File: config.mk
export PLATFORM = asap7
export DESIGN_NAME = arm_btn_step_scheduler
export DESIGN_NICKNAME = d
export VERILOG_FILES = /design/src/rtl/arm_pkg.sv /design/src/rtl/rr_arbiter.sv /design/src/rtl/arm_btn_step_scheduler.sv
export SDC_FILE = /design/constraint.sdc
export NUM_CORES = 1
export LEC_CHECK = 0
export BUFFER_PORTS_ARGS = -buffer_cell BUFx4_ASAP7_75t_R
export CAP_MARGIN = 20
export CORE_MARGIN = 1.5
export CORE_UTILIZATION = 54
export CORNER = BC
export DETAILED_ROUTE_END_ITERATION = 8
export PLACE_DENSITY = 0.88
export SLEW_MARGIN = 20
export SYNTH_ARGS = -nofsm -noshare
export SYNTH_HDL_FRONTEND = slang
export SYNTH_SLANG_ARGS = --single-unit
File: constraint.sdc
# times in ps, capacitances in fF
create_clock -name clk -period 274 [get_ports clk]
set_input_delay 41.1 -clock clk [delete_from_list [all_inputs] [get_ports clk]]
set_output_delay 41.1 -clock clk [all_outputs]
set_load 0.5 [all_outputs]
File: src/rtl/arm_pkg.sv
// Shared definitions for the arm button step scheduler: FSM states, default
// parameters and the timebase counter width helper.
package arm_pkg;

    typedef enum logic [0:0] {
        IDLE = 1'b0,
        RUN  = 1'b1
    } state_t;

    localparam int N_JOINTS_DEF    = 4;
    localparam int POS_W_DEF       = 8;
    localparam int POS_MIN_DEF     = 0;
    localparam int POS_MAX_DEF     = 180;
    localparam int POS_INIT_DEF    = 90;
    localparam int STEP_CYCLES_DEF = 390625;

    function automatic int cnt_width(input int cycles);
        int w;
        w = $clog2(cycles);
        return (w < 1) ? 1 : w;
    endfunction

endpackage

File: src/rtl/rr_arbiter.sv
// Round-robin arbiter: picks the first requester strictly after the one-hot
// last_served position, wrapping around; all-zero grant when nothing requests.
module rr_arbiter #(
    parameter int N = 4
) (
    input  logic [N-1:0] req,
    input  logic [N-1:0] last_served,
    output logic [N-1:0] grant
);

    logic [N-1:0] hi_mask;
    logic [N-1:0] req_hi;
    logic [N-1:0] pick_hi;
    logic [N-1:0] pick_all;
    logic         seen;

    always_comb begin
        hi_mask = '0;
        seen    = 1'b0;
        for (int j = 0; j < N; j++) begin
            hi_mask[j] = seen;
            if (last_served[j]) begin
                seen = 1'b1;
            end
        end
    end

    assign req_hi = req & hi_mask;

    // Scan downwards so the lowest set bit is the one left standing.
    always_comb begin
        pick_hi  = '0;
        pick_all = '0;
        for (int j = N - 1; j >= 0; j--) begin
            if (req_hi[j]) begin
                pick_hi    = '0;
                pick_hi[j] = 1'b1;
            end
            if (req[j]) begin
                pick_all    = '0;
                pick_all[j] = 1'b1;
            end
        end
    end

    assign grant = (req_hi != '0) ? pick_hi : pick_all;

endmodule

File: src/rtl/arm_btn_step_scheduler.sv
// Shares one step-rate timebase among the arm joints: synchronizes buttons,
// grants joints round-robin and applies one saturated position step per tick.
//
// state | meaning
// IDLE  | no button request; timebase held at 0, nothing granted
// RUN   | timebase running; granted joint steps on terminal count
module arm_btn_step_scheduler
    import arm_pkg::*;
#(
    parameter int N_JOINTS    = N_JOINTS_DEF,
    parameter int POS_W       = POS_W_DEF,
    parameter int POS_MIN     = POS_MIN_DEF,
    parameter int POS_MAX     = POS_MAX_DEF,
    parameter int POS_INIT    = POS_INIT_DEF,
    parameter int STEP_CYCLES = STEP_CYCLES_DEF
) (
    input  logic                      clk,
    input  logic                      rst,
    input  logic [N_JOINTS-1:0]       btn_up,
    input  logic [N_JOINTS-1:0]       btn_down,
    output logic [N_JOINTS*POS_W-1:0] pos,
    output logic [N_JOINTS-1:0]       grant,
    output logic                      busy,
    output logic                      step_pulse,
    output logic [N_JOINTS-1:0]       at_limit
);

    localparam int                  CW       = cnt_width(STEP_CYCLES);
    localparam logic [CW-1:0]       CNT_LAST = CW'(STEP_CYCLES - 1);
    localparam logic [POS_W-1:0]    P_MIN    = POS_W'(POS_MIN);
    localparam logic [POS_W-1:0]    P_MAX    = POS_W'(POS_MAX);
    localparam logic [POS_W-1:0]    P_INIT   = POS_W'(POS_INIT);
    localparam logic [N_JOINTS-1:0] LS_INIT  = {1'b1, {(N_JOINTS-1){1'b0}}};
    localparam logic                AT_INIT  = (POS_INIT == POS_MIN) || (POS_INIT == POS_MAX);
    localparam logic [0:0]          ST_IDLE  = IDLE;
    localparam logic [0:0]          ST_RUN   = RUN;

    logic [N_JOINTS-1:0] up_m, up_s, dn_m, dn_s;
    logic [N_JOINTS-1:0] req, dir;
    logic [N_JOINTS-1:0] last_served;
    logic [N_JOINTS-1:0] arb_ptr, next_grant;
    logic [POS_W-1:0]    pos_r [N_JOINTS];
    logic [CW-1:0]       cnt;
    logic [0:0]          state;
    logic                any_req, req_g, tick;

    always_ff @(posedge clk or posedge rst) begin
        if (rst) begin
            up_m <= '0;
            up_s <= '0;
            dn_m <= '0;
            dn_s <= '0;
        end else begin
            up_m <= btn_up;
            up_s <= up_m;
            dn_m <= btn_down;
            dn_s <= dn_m;
        end
    end

    assign req     = up_s ^ dn_s;
    assign dir     = up_s;
    assign any_req = |req;
    assign req_g   = |(req & grant);
    assign tick    = (cnt == CNT_LAST);
    assign busy    = (state == ST_RUN);

    // While running the search starts after the current grant, which is also
    // what last_served becomes on a tick; from IDLE it resumes after last_served.
    assign arb_ptr = (state == ST_RUN) ? grant : last_served;

    rr_arbiter #(
        .N(N_JOINTS)
    ) u_arb (
        .req        (req),
        .last_served(arb_ptr),
        .grant      (next_grant)
    );

    always_ff @(posedge clk or posedge rst) begin
        if (rst) begin
            state       <= ST_IDLE;
            cnt         <= '0;
            grant       <= '0;
            last_served <= LS_INIT;
            step_pulse  <= 1'b0;
            for (int j = 0; j < N_JOINTS; j++) begin
                pos_r[j] <= P_INIT;
            end
        end else begin
            step_pulse <= 1'b0;
            case (state)
                ST_IDLE: begin
                    cnt <= '0;
                    if (any_req) begin
                        state <= ST_RUN;
                        grant <= next_grant;
                    end
                end
                ST_RUN: begin
                    if (!any_req) begin
                        state <= ST_IDLE;
                        cnt   <= '0;
                        grant <= '0;
                    end else begin
                        cnt <= tick ? '0 : cnt + 1'b1;
                        if (!req_g) begin
                            grant <= next_grant;
                        end else if (tick) begin
                            last_served <= grant;
                            grant       <= next_grant;
                            for (int j = 0; j < N_JOINTS; j++) begin
                                if (grant[j]) begin
                                    if (dir[j]) begin
                                        if (pos_r[j] != P_MAX) begin
                                            pos_r[j]   <= pos_r[j] + 1'b1;
                                            step_pulse <= 1'b1;
                                        end
                                    end else if (pos_r[j] != P_MIN) begin
                                        pos_r[j]   <= pos_r[j] - 1'b1;
                                        step_pulse <= 1'b1;
                                    end
                                end
                            end
                        end
                    end
                end
                default: state <= ST_IDLE;
            endcase
        end
    end

    always_ff @(posedge clk or posedge rst) begin
        if (rst) begin
            at_limit <= {N_JOINTS{AT_INIT}};
        end else begin
            for (int j = 0; j < N_JOINTS; j++) begin
                at_limit[j] <= (pos_r[j] == P_MIN) || (pos_r[j] == P_MAX);
            end
        end
    end

    always_comb begin
        pos = '0;
        for (int j = 0; j < N_JOINTS; j++) begin
            pos[j*POS_W +: POS_W] = pos_r[j];
        end
    end

endmodule

==> results of run 1 <==
## cell type report
cell class                 count  share of cell area, %
timing repair buffer          73                   8.83
tap                           80                   2.94
sequential                    80                   38.3
clock buffer                  15                   2.37
inverter                      79                   4.38
clock inverter                 1                 0.0920
tie                           80                   4.42
multi-input combinational    268                   38.7
## routing by layer
layer | up-vias | track usage (%) | share of wire, %
M6 | 0 | 0 | 0
M1 | 1694 | - | -
M7 | - | 0 | 0
M3 | 257 | 15.3 | 54
M4 | 40 | 2.26 | 8.9
M2 | 2459 | 15.0 | 34
M5 | 0 | 1.89 | 2.6
## kinds of logic (layout without fill, tap and decap cells)
kind of cell	after synthesis	count (layout)
xor gates and xnor gates	40	40
and+or+nand+nor	165	165
other	1	80
AOI/OAI and AO/OA	59	59
buffers and inverters	105	168
DFF	80	80
adders and majority gates	4	4
## worst max-delay path, cell delays in order (launching register included)
cell and delay, ps:
DFFASRHQNx1 57, AND4x1 28, AND4x2 26, AND4x1 39, AND4x1 48, OA21x2 23, XNOR2x2 20
## Yosys cell counts (4+ instances only)
cell type | n | share of area (%)
XNOR2x2 | 32 | 7.7
OR2x4 | 4 | 0.70
AND5x1 | 9 | 1.6
DFFASRHQNx1 | 80 | 46
OR5x1 | 5 | 0.88
AND3x1 | 27 | 3.6
OR3x4 | 4 | 0.79
XOR2x2 | 7 | 1.7
OR4x1 | 9 | 1.4
NOR3x1 | 7 | 1.7
AOI21x1 | 5 | 0.88
NOR2x1 | 11 | 1.4
BUFx2 | 24 | 2.6
AO21x1 | 15 | 2.0
NAND2x1 | 23 | 3.0
INVx1 | 79 | 5.2
AND2x2 | 22 | 2.9
AND4x1 | 32 | 4.9
OA21x2 | 22 | 3.4
FAx1 | 4 | 1.2
AO31x2 | 4 | 1.4
## layout by cell type, fill, tap and decap left out, types with 3 or more instances in the layout
| cell type | instances |
|---|---|
| AOI21x1 | 5 |
| OR3x1 | 3 |
| BUFx4 | 60 |
| OA21x2 | 22 |
| TIEHIx1 | 80 |
| OR2x4 | 4 |
| AO31x2 | 4 |
| OR3x4 | 4 |
| OAI22x1 | 3 |
| AND5x1 | 9 |
| FAx1 | 4 |
| NAND2x1 | 23 |
| INVx1 | 78 |
| XOR2x2 | 7 |
| AND4x1 | 32 |
| AND2x2 | 22 |
| AO21x1 | 15 |
| BUFx3 | 13 |
| OR4x1 | 9 |
| OAI21x1 | 3 |
| XNOR2x2 | 32 |
| DFFASRHQNx1 | 80 |
| NOR2x1 | 11 |
| BUFx2 | 11 |
| NOR3x1 | 7 |
| AND3x1 | 27 |
| OR5x1 | 5 |
## stage by stage
| step | cells | area [um^2] | hold WS [ps] | worst slack [ps] | power, mW |
|---|---|---|---|---|---|
| after global placement | 651 | 76.6 | 31.1 | 23.9 | 0.608 |
| after detailed placement | 651 | 76.6 | 31.2 | 21.6 | 0.612 |
| after global routing | 676 | 79.2 | 4.04 | 7.71 | 0.954 |
| after floorplan | 533 | 69.9 | 30.8 | 5.57 | 0.562 |
| final | 676 | 79.2 | 6.98 | 16.4 | 0.925 |
| after CTS | 676 | 79.2 | 6.78 | 17.6 | 0.927 |
## sequential cells by signal (all words and copies together), names as in the netlist
signal,count
at_limit,4
busy,1
cnt,19
dir,4
dn_m,4
dn_s,4
grant,4
last_served,3
pos,32
step_pulse,1
up_m,4
## worst max-delay path by stage
| stage | cells after the start | to | slack, ps |
|---|---|---|---|
| finish | 6 | pos[27] | 16 |
| global route | 6 | pos[27] | 8 |
| CTS | 6 | pos[27] | 18 |
| detailed placement | 6 | pos[31] | 22 |
| global placement | 6 | pos[30] | 24 |
| floorplan | 1 | pos[11] | 6 |
## power by group
group / leakage, nW / internal (mW) / total (mW) / switching, mW
Combinational: 33.1 / 0.124 / 0.244 / 0.120
Clock: 1.58 / 0.171 / 0.316 / 0.145
Sequential: 8.53 / 0.327 / 0.365 / 0.0381
Total: 43.2 / 0.621 / 0.925 / 0.303
==> results.tsv, run 1 <==
stage	metric	value	unit
timing	slew_violations	0	
layout	area_growth	19.3	%
clock_tree	cts_buffer_depth	2	
layout	regArea	30.3	um^2
worst_hold_path	worstHoldStart	btn_down[1]	
clock_tree	cts_sinks	80	
power	p_per_area	11700	nW/um^2
outcome	status	completed	
synthesis	synth_comb_area_leader	simple AND/OR/NAND/NOR gates	
layout	drive_gt1_share	33.2	%
clock_tree	hold_buffers	9	
clock_tree	cts-resized-gates	0	
synthesis	yosys.area_share.xor_xnor	9.68	%
layout	multi_input_comb_area	30.7	um^2
die	chipHeight	14.1	um
clock_tree	path_clk_slew	19	ps
drt	drcViolationCount	0	
power	p_leak	43.2	nW
drt	dr.pass1.iters	4	
synthesis	synth_cell_type_count	38	
synthesis	synth_ff_type	DFFASRHQNx1	
die	die_x	14.1	um
timing	tns	0	ps
timing	rsz0062_at_grt	no	
synthesis	synth_compound_area_share	10.4	%
critical_path	crit_start	cnt[0]	
die	core	120	um^2
flow_run	drv_cap	0	
grt	grt_usage	7.07	%
placement	place_congestion	0.552	
grt	grt_max_degree	29	
worst_hold_path	hp-class	input port to flop	
synthesis	synth_seq_cells	80	
placement	post-dp-hpwl	865	um
timing	tightest_slew	73.3	ps
synthesis	avgSynthCellArea	0.146	um^2
critical_path	r2r_setup_slack	16	ps
drt	wl_m4	100	um
timing	slew_headroom	77.1	%
drt	postRouteAntennaNets	0	
synthesis	synthSimpleGateAreaFrac	24.9	%
timing	final-hold-violation-count	0	
drt	avgRoutedWirePerCell	1.66	um
synthesis	async_flop_share	100	%
power	ir_drop	0.00568	V
clock_tree	cts_tree	built	
clock_tree	cts_root_buf	BUFx4	
drt	m2_length	386	um
die	io_pins	52	
critical_path	arrival	290	ps
worst_hold_path	hold_depth	2	
critical_path	critPathKind	flop to flop	
critical_path	regToRegEndpoint	pos[27]	
grt	grt_pass1_vias	4170	
die	initial_core_util	55.5	%
critical_path	rr_worst_depth	6	
clock_tree	numCtsBuffers	9	
layout	fin_nets	605	
drt	drt_iter0_drc	91	
clock_tree	htree_levels	3	
critical_path	required	307	ps
timing	finalCritPeriodShare	94.0	%
synthesis	synth-adder-area-share	1.23	%
critical_path	cp_max_fo	9	
grt	gr-total-overflow	0	
die	std_cell_rows	40	
drt	wl	1120	um
grt	grt_first_pass_wirelength	1890	um
synthesis	syn_inst	454	
worst_hold_path	worstHoldEndpoint	dn_m[1]	
critical_path	endpoint_kind	flop	
drt	via_per_inst	6.58	
layout	fin_util	66.3	%
synthesis	yosysWarnings	1	
layout	fill_cells	615	
die	dieArea	199	um^2
synthesis	netlist_area	66.4	um^2
clock_tree	insertion_delay	48	ps
placement	port_buffers	51	
synthesis	ys_seq_area_share	45.7	%
timing	skew	3.75	ps
drt	vias	4450	
clock_tree	cts_setup_buffers	0	
critical_path	start_kind	flop	
drt	m3_length	605	um
timing	finalSetupViolCount	0	
layout	diodes	0	
timing	fmax	3.88	GHz
critical_path	regToRegStartpoint	cnt[0]	
timing	period_needed	258	ps
No activity file was read; power rests on OpenSTA's default activity.
==> run 2, diff against run 1 <==
ABC_AREA = 1   (was default)
CORE_UTILIZATION = 55   (was 54)
==> results.tsv, run 2 <==
stage	metric	value	unit	change
critical_path	crit_end	cnt[17]		was pos[27]
layout	drive_gt1_share	22.9	%	was 33.2%
drt	avgRoutedWirePerCell	1.70	um	was 1.66 um
clock_tree	cts_sinks	80		unchanged
layout	layout_common_cells	NAND2x1 (156), INVx1 (95), DFFASRHQNx1 (80), TIEHIx1 (80), NOR2x1 (75)		was DFFASRHQNx1 (80), TIEHIx1 (80), INVx1 (78)
die	chipHeight	15.5	um	was 14.1 um
die	std_cell_rows	45		was 40
synthesis	synth_top_area_share	35.5	%	was 45.7%
timing	skew	3.25	ps	was 3.75 ps
synthesis	yosysWarnings	1		unchanged
power	ir_drop	0.00388	V	was 0.00568 V
critical_path	endpoint_kind	flop		unchanged
synthesis	synth_seq_cells	80		unchanged
timing	slew_violations	0		unchanged
timing	tightest_slew	86.9	ps	was 73.3 ps
power	p_leak	55.9	nW	was 43.2 nW
clock_tree	path_clk_slew	18	ps	was 19 ps
critical_path	rr_worst_depth	7		was 6
clock_tree	cts_root_buf	BUFx4		unchanged
synthesis	async_flop_share	100	%	unchanged
synthesis	ys_seq_area_share	35.5	%	was 45.7%
critical_path	arrival	286	ps	was 290 ps
synthesis	syn_inst	645		was 454
grt	grt_first_pass_wirelength	2560	um	was 1890 um
grt	gr-total-overflow	0		unchanged
placement	place_congestion	0.572		was 0.552
clock_tree	cts-resized-gates	0		unchanged
synthesis	avgSynthCellArea	0.133	um^2	was 0.146 um^2
synthesis	synth_ff_type	DFFASRHQNx1		unchanged
flow_run	drv_cap	0		unchanged
die	initial_core_util	56.7	%	was 55.5%
grt	grt_max_degree	32		was 29
timing	finalSetupViolCount	0		unchanged
clock_tree	numCtsBuffers	9		unchanged
drt	vias	5571		was 4450
clock_tree	insertion_delay	49	ps	was 48 ps
drt	dr.pass1.iters	4		unchanged
die	io_pins	52		unchanged
layout	largest_reg_flops	32		unchanged
clock_tree	cts_tree	built		unchanged
drt	via_per_inst	6.29		was 6.58
drt	drcViolationCount	0		unchanged
clock_tree	cts_buffer_depth	2		unchanged
layout	diodes	0		unchanged
power	p_total	1.03	mW	was 925 uW
layout	layout_commonest_cell	NAND2x1		
timing	slew_headroom	72.9	%	was 77.1%
critical_path	worst-path-stages	7		was 6
worst_hold_path	hp-class	input port to flop		unchanged
power	p_per_area	10400	nW/um^2	was 11700 nW/um^2
synthesis	synth.most_common_cell	NAND2x1		was DFFASRHQNx1
timing	fmax	3.97	GHz	was 3.88 GHz
critical_path	crit_top_cell	NOR2x2		was AND4x1
timing	final-hold-violation-count	0		unchanged
critical_path	crit_slowest_cell	DFFASRHQNx1		unchanged
critical_path	start_kind	flop		unchanged
synthesis	ys_top_cells_by_area	DFFASRHQNx1 (35%), NAND2x1 (16%), NOR2x1 (7.7%), XOR2x2 (6.8%), INVx1 (4.9%)		was DFFASRHQNx1 (46%), XNOR2x2 (7.7%), INVx1 (5.2%), AND4x1 (4.9%), AND3x1 (3.6%)
critical_path	cp_max_fo	16		was 9
placement	port_buffers	51		unchanged
timing	period_needed	252	ps	was 258 ps
timing	rsz0062_at_grt	no		unchanged
critical_path	critPathKind	flop to flop		unchanged
critical_path	required	308	ps	was 307 ps
clock_tree	cts_setup_buffers	0		unchanged
clock_tree	hold_buffers	8		was 9
die	core	151	um^2	was 120 um^2
synthesis	synth_common_cells	NAND2x1 (156), INVx1 (96), DFFASRHQNx1 (80), NOR2x1 (75), XOR2x2 (36)		was DFFASRHQNx1 (80), INVx1 (79), AND4x1 (32), XNOR2x2 (32), AND3x1 (27)
critical_path	regToRegStartpoint	dir[1]		was cnt[0]
critical_path	r2r_setup_slack	22	ps	was 16 ps
placement	post-dp-hpwl	1210	um	was 865 um
synthesis	netlist_area	85.5	um^2	was 66.4 um^2
critical_path	path_delay_family	simple AND/OR/NAND/NOR gates		unchanged
die	die_x	15.5	um	was 14.1 um
grt	grt_pass1_vias	5537		was 4170
clock_tree	htree_levels	3		unchanged
critical_path	crit_start	dir[1]		was cnt[0]
timing	finalCritPeriodShare	92.0	%	was 94.0%
layout	fin_nets	804		was 605
drt	m2_length	533	um	was 386 um
outcome	status	completed		unchanged
grt	grt_usage	7.97	%	was 7.07%
drt	wl_m4	119	um	was 100 um
die	dieArea	239	um^2	was 199 um^2
layout	area_growth	16.0	%	was 19.3%
drt	m3_length	809	um	was 605 um
critical_path	cp_cell_sequence	XOR2x2, NOR2x2, NAND2x1, OAI21x1, NOR2x2, INVx1, NOR3x1		was AND4x1, AND4x2, AND4x1, AND4x1, OA21x2, XNOR2x2
critical_path	critPathBufInv	1		was 0
drt	postRouteAntennaNets	0		unchanged
synthesis	synth_cell_type_count	29		was 38
critical_path	max_stage_delay	46	ps	was 57 ps
critical_path	regToRegEndpoint	cnt[17]		was pos[27]
drt	drt_iter0_drc	154		was 91
drt	wl	1500	um	was 1120 um
layout	fill_cells	756		was 615
timing	tns	0	ps	unchanged
synthesis	synth_largest_area_cell	DFFASRHQNx1		unchanged
==> run 2: routing by layer <==
layer	GRT usage [%]	share of wire, %	vias up
M7	0	0	-
M2	17.1	35	3060
M6	0	0	0
M3	17.3	54	307
M4	1.56	7.9	46
M5	2.45	2.7	0
M1	-	-	2158
==> run 2: area by class of cell <==
class | instances | area [um^2] | area share, %
multi-input combinational | 451 | 49.6 | 50.0
clock buffer | 15 | 1.82 | 1.84
tap | 90 | 2.62 | 2.65
tie | 80 | 3.50 | 3.53
inverter | 98 | 4.37 | 4.41
sequential | 80 | 30.3 | 30.6
timing repair buffer | 70 | 6.81 | 6.87
clock inverter | 1 | 0.0875 | 0.0882
==> run 2: cells by family (layout without fill, tap and decap cells) <==
kind of cell | Yosys count | count (layout) | share of synthesized area [%]
AO/OA/AOI/OAI | 75 | 75 | 9.89
buffers and inverters | 113 | 184 | 6.43
flip-flops | 80 | 80 | 35.5
adder cells (fa/ha/maj) | 4 | 4 | 0.955
other | 1 | 80 | 0.0512
XOR/XNOR | 62 | 62 | 11.7
AND/OR/NAND/NOR | 310 | 310 | 35.5
==> run 2: worst min-delay path by stage <==
stage | start | to | cells after the start | slack (ps)
after global placement | up_m[3] | dir[3] | 1 | 32
after floorplan | up_m[0] | dir[0] | 1 | 31
after detailed placement | up_m[1] | dir[1] | 1 | 33
after global routing | btn_up[0] | up_m[0] | 2 | 3
after CTS | btn_up[2] | up_m[2] | 2 | 5
final | btn_down[0] | dn_m[0] | 2 | 7
==> run 2: report_power, final <==
group          total (mW)  switching, mW  internal (mW)
Combinational       0.353          0.213          0.140
Clock               0.313          0.150          0.163
Sequential          0.366         0.0382          0.328
Total                1.03          0.401          0.631
==> run 2: per-stage QoR <==
| step | cell area, um^2 | util, % | hold slack [ps] | setup WS, ps | cells |
|---|---|---|---|---|---|
| after global placement | 96.7 | 64.1 | 32.2 | 32.0 | 861 |
| after CTS | 99.2 | 65.7 | 5.37 | 23.2 | 885 |
| after floorplan | 89.0 | - | 30.8 | 5.57 | 724 |
| final | 99.2 | 65.7 | 6.57 | 22.0 | 885 |
| after detailed placement | 96.7 | 64.1 | 32.6 | 26.1 | 861 |
| after global routing | 99.2 | 65.7 | 3.44 | 12.9 | 885 |
==> run 3, diff against run 2 <==
CTS_CLUSTER_SIZE = 16   (was default)
MAX_ROUTING_LAYER = M5   (was default)
==> results.tsv, run 3 (synthesized netlist as in run 2, its figures left out) <==
stage	metric	value	unit	change
outcome	status	completed		unchanged
timing	final-hold-violation-count	0		unchanged
layout	layout_commonest_cell	NAND2x1		unchanged
clock_tree	cts_sinks	80		unchanged
clock_tree	cts-resized-gates	0		unchanged
critical_path	cp_max_fo	16		unchanged
clock_tree	cts_buffer_depth	2		unchanged
drt	vias	5481		was 5571
die	io_pins	52		unchanged
layout	layout_common_cells	NAND2x1 (156), INVx1 (95), DFFASRHQNx1 (80), TIEHIx1 (80), NOR2x1 (75)		unchanged
die	die_x	15.5	um	unchanged
critical_path	endpoint_kind	flop		unchanged
flow_run	drv_cap	0		unchanged
critical_path	cp_cell_sequence	XOR2x2, NOR2x2, NAND2x1, OAI21x1, NOR2x2, INVx1, NOR3x1		unchanged
placement	place_congestion	0.618		was 0.572
clock_tree	numCtsBuffers	9		unchanged
timing	period_needed	252	ps	about the same
clock_tree	cts_root_buf	BUFx4		unchanged
drt	via_per_inst	6.20		was 6.29
critical_path	arrival	287	ps	was 286 ps
grt	grt_max_degree	32		unchanged
critical_path	start_kind	flop		unchanged
timing	slew_headroom	72.3	%	was 72.9%
clock_tree	path_clk_slew	18	ps	about the same
power	p_per_area	10500	nW/um^2	was 10400 nW/um^2
critical_path	critPathKind	flop to flop		unchanged
layout	drive_gt1_share	22.8	%	was 22.9%
drt	drcViolationCount	0		unchanged
layout	fin_nets	804		unchanged
die	chipHeight	15.5	um	unchanged
die	dieArea	239	um^2	unchanged
die	initial_core_util	56.7	%	unchanged
die	std_cell_rows	45		unchanged
drt	dr.pass1.iters	4		unchanged
layout	final_cells	884		was 885
placement	place_inst	861		unchanged
worst_hold_path	hp-class	input port to flop		unchanged
drt	avgRoutedWirePerCell	1.71	um	was 1.70 um
critical_path	max_stage_delay	46	ps	about the same
layout	area_growth	16.0	%	about the same
timing	tns	0	ps	unchanged
die	core	151	um^2	unchanged
grt	grt_pass1_vias	5466		was 5537
drt	wl	1510	um	was 1500 um
critical_path	required	309	ps	was 308 ps
power	ir_drop	0.00342	V	was 0.00388 V
clock_tree	cts_tree	built		unchanged
grt	grt_first_pass_wirelength	2560	um	about the same
drt	drt_iter0_drc	126		was 154
timing	finalSetupViolCount	0		unchanged
placement	post-dp-hpwl	1210	um	about the same
layout	largest_reg_flops	32		unchanged
critical_path	crit_top_cell	NOR2x2		unchanged
placement	port_buffers	51		unchanged
clock_tree	htree_levels	3		unchanged
grt	gr-total-overflow	0		unchanged
clock_tree	insertion_delay	49	ps	about the same
layout	diodes	0		unchanged
timing	finalCritPeriodShare	92.0	%	about the same
drt	postRouteAntennaNets	0		unchanged
critical_path	crit_slowest_cell	DFFASRHQNx1		unchanged
timing	fmax	3.97	GHz	about the same
timing	slew_violations	0		unchanged
timing	tightest_slew	88.6	ps	was 86.9 ps
timing	rsz0062_at_grt	no		unchanged
grt	grt_usage	10.4	%	was 7.97%
power	p_leak	56.0	nW	was 55.9 nW
timing	skew	3.09	ps	was 3.25 ps
-- run 3: changes by cell type in the layout (fill, tap and decap cells not counted), sizes merged --
cell,before,now
BUF,85,84
-- run 3: worst max-delay path, delay by kind of cell, from the launching register on --
kind	cells	cell delay (ps)
compound gates	1	34
xor+xnor	1	37
buf+inv	1	34
flops	1	46
simple gates	4	82
-- run 3: cell type report --
cell class                 instances  area (um^2)
clock buffer                      14         1.87
clock inverter                     1       0.0729
fill                             730         51.7
inverter                          98         4.37
multi-input combinational        451         49.6
sequential                        80         30.3
tap                               90         2.62
tie                               80         3.50
timing repair buffer              70         6.81
-- run 3: worst paths after layout --
| check | startpoint | to | slack [ps] | cells past startpoint |
|---|---|---|---|---|
| hold reg to reg | dn_m[3] | dn_s[3] | 30 | 1 |
| hold / removal | btn_down[2] | dn_m[2] | 6 | 2 |
| setup / recovery | dir[1] | cnt[17] | 22 | 7 |
| setup reg to reg | dir[1] | cnt[17] | 22 | 7 |
| min in group asynchronous | rst | pos[5] | 14 | 2 |
| max in group asynchronous | rst | pos[9] | 185 | 3 |
-- run 3: power by group --
| part | leakage [nW] | switching [mW] | total [mW] | internal (mW) |
|---|---|---|---|---|
| registers | 8.53 | 0.0386 | 0.366 | 0.328 |
| logic | 45.9 | 0.212 | 0.352 | 0.140 |
| clock network | 1.61 | 0.150 | 0.325 | 0.175 |
-- run 3: per-stage QoR --
stage | area, um^2 | util [%] | setup slack (ps) | hold WS (ps) | power (mW)
global route | 99.2 | 65.7 | 15.5 | 3.45 | 1.08
floorplan | 89.0 | - | 5.57 | 30.8 | 0.667
CTS | 99.2 | 65.7 | 24.7 | 5.03 | 1.05
finish | 99.2 | 65.7 | 21.9 | 6.24 | 1.04
global placement | 96.7 | 64.1 | 31.8 | 32.3 | 0.719
detailed placement | 96.7 | 64.1 | 27.0 | 32.4 | 0.723
-- run 3: timing repair --
| action | in CTS | in global routing |
|---|---|---|
| hold buffers | 8 | 0 |
| hold endpoints to repair | 8 | 0 |
| setup buffers | 0 | 0 |
-- run 3: routing by layer --
layer | track usage, % | wire [um] | share of wire, % | up-vias
M6 | - | 0 | 0 | 0
M7 | - | 0 | 0 | -
M3 | 17.4 | 818 | 54 | 244
M2 | 17.0 | 555 | 37 | 3042
M1 | - | - | - | 2156
M4 | 1.59 | 96 | 6.4 | 39
M5 | 2.54 | 41 | 2.7 | 0
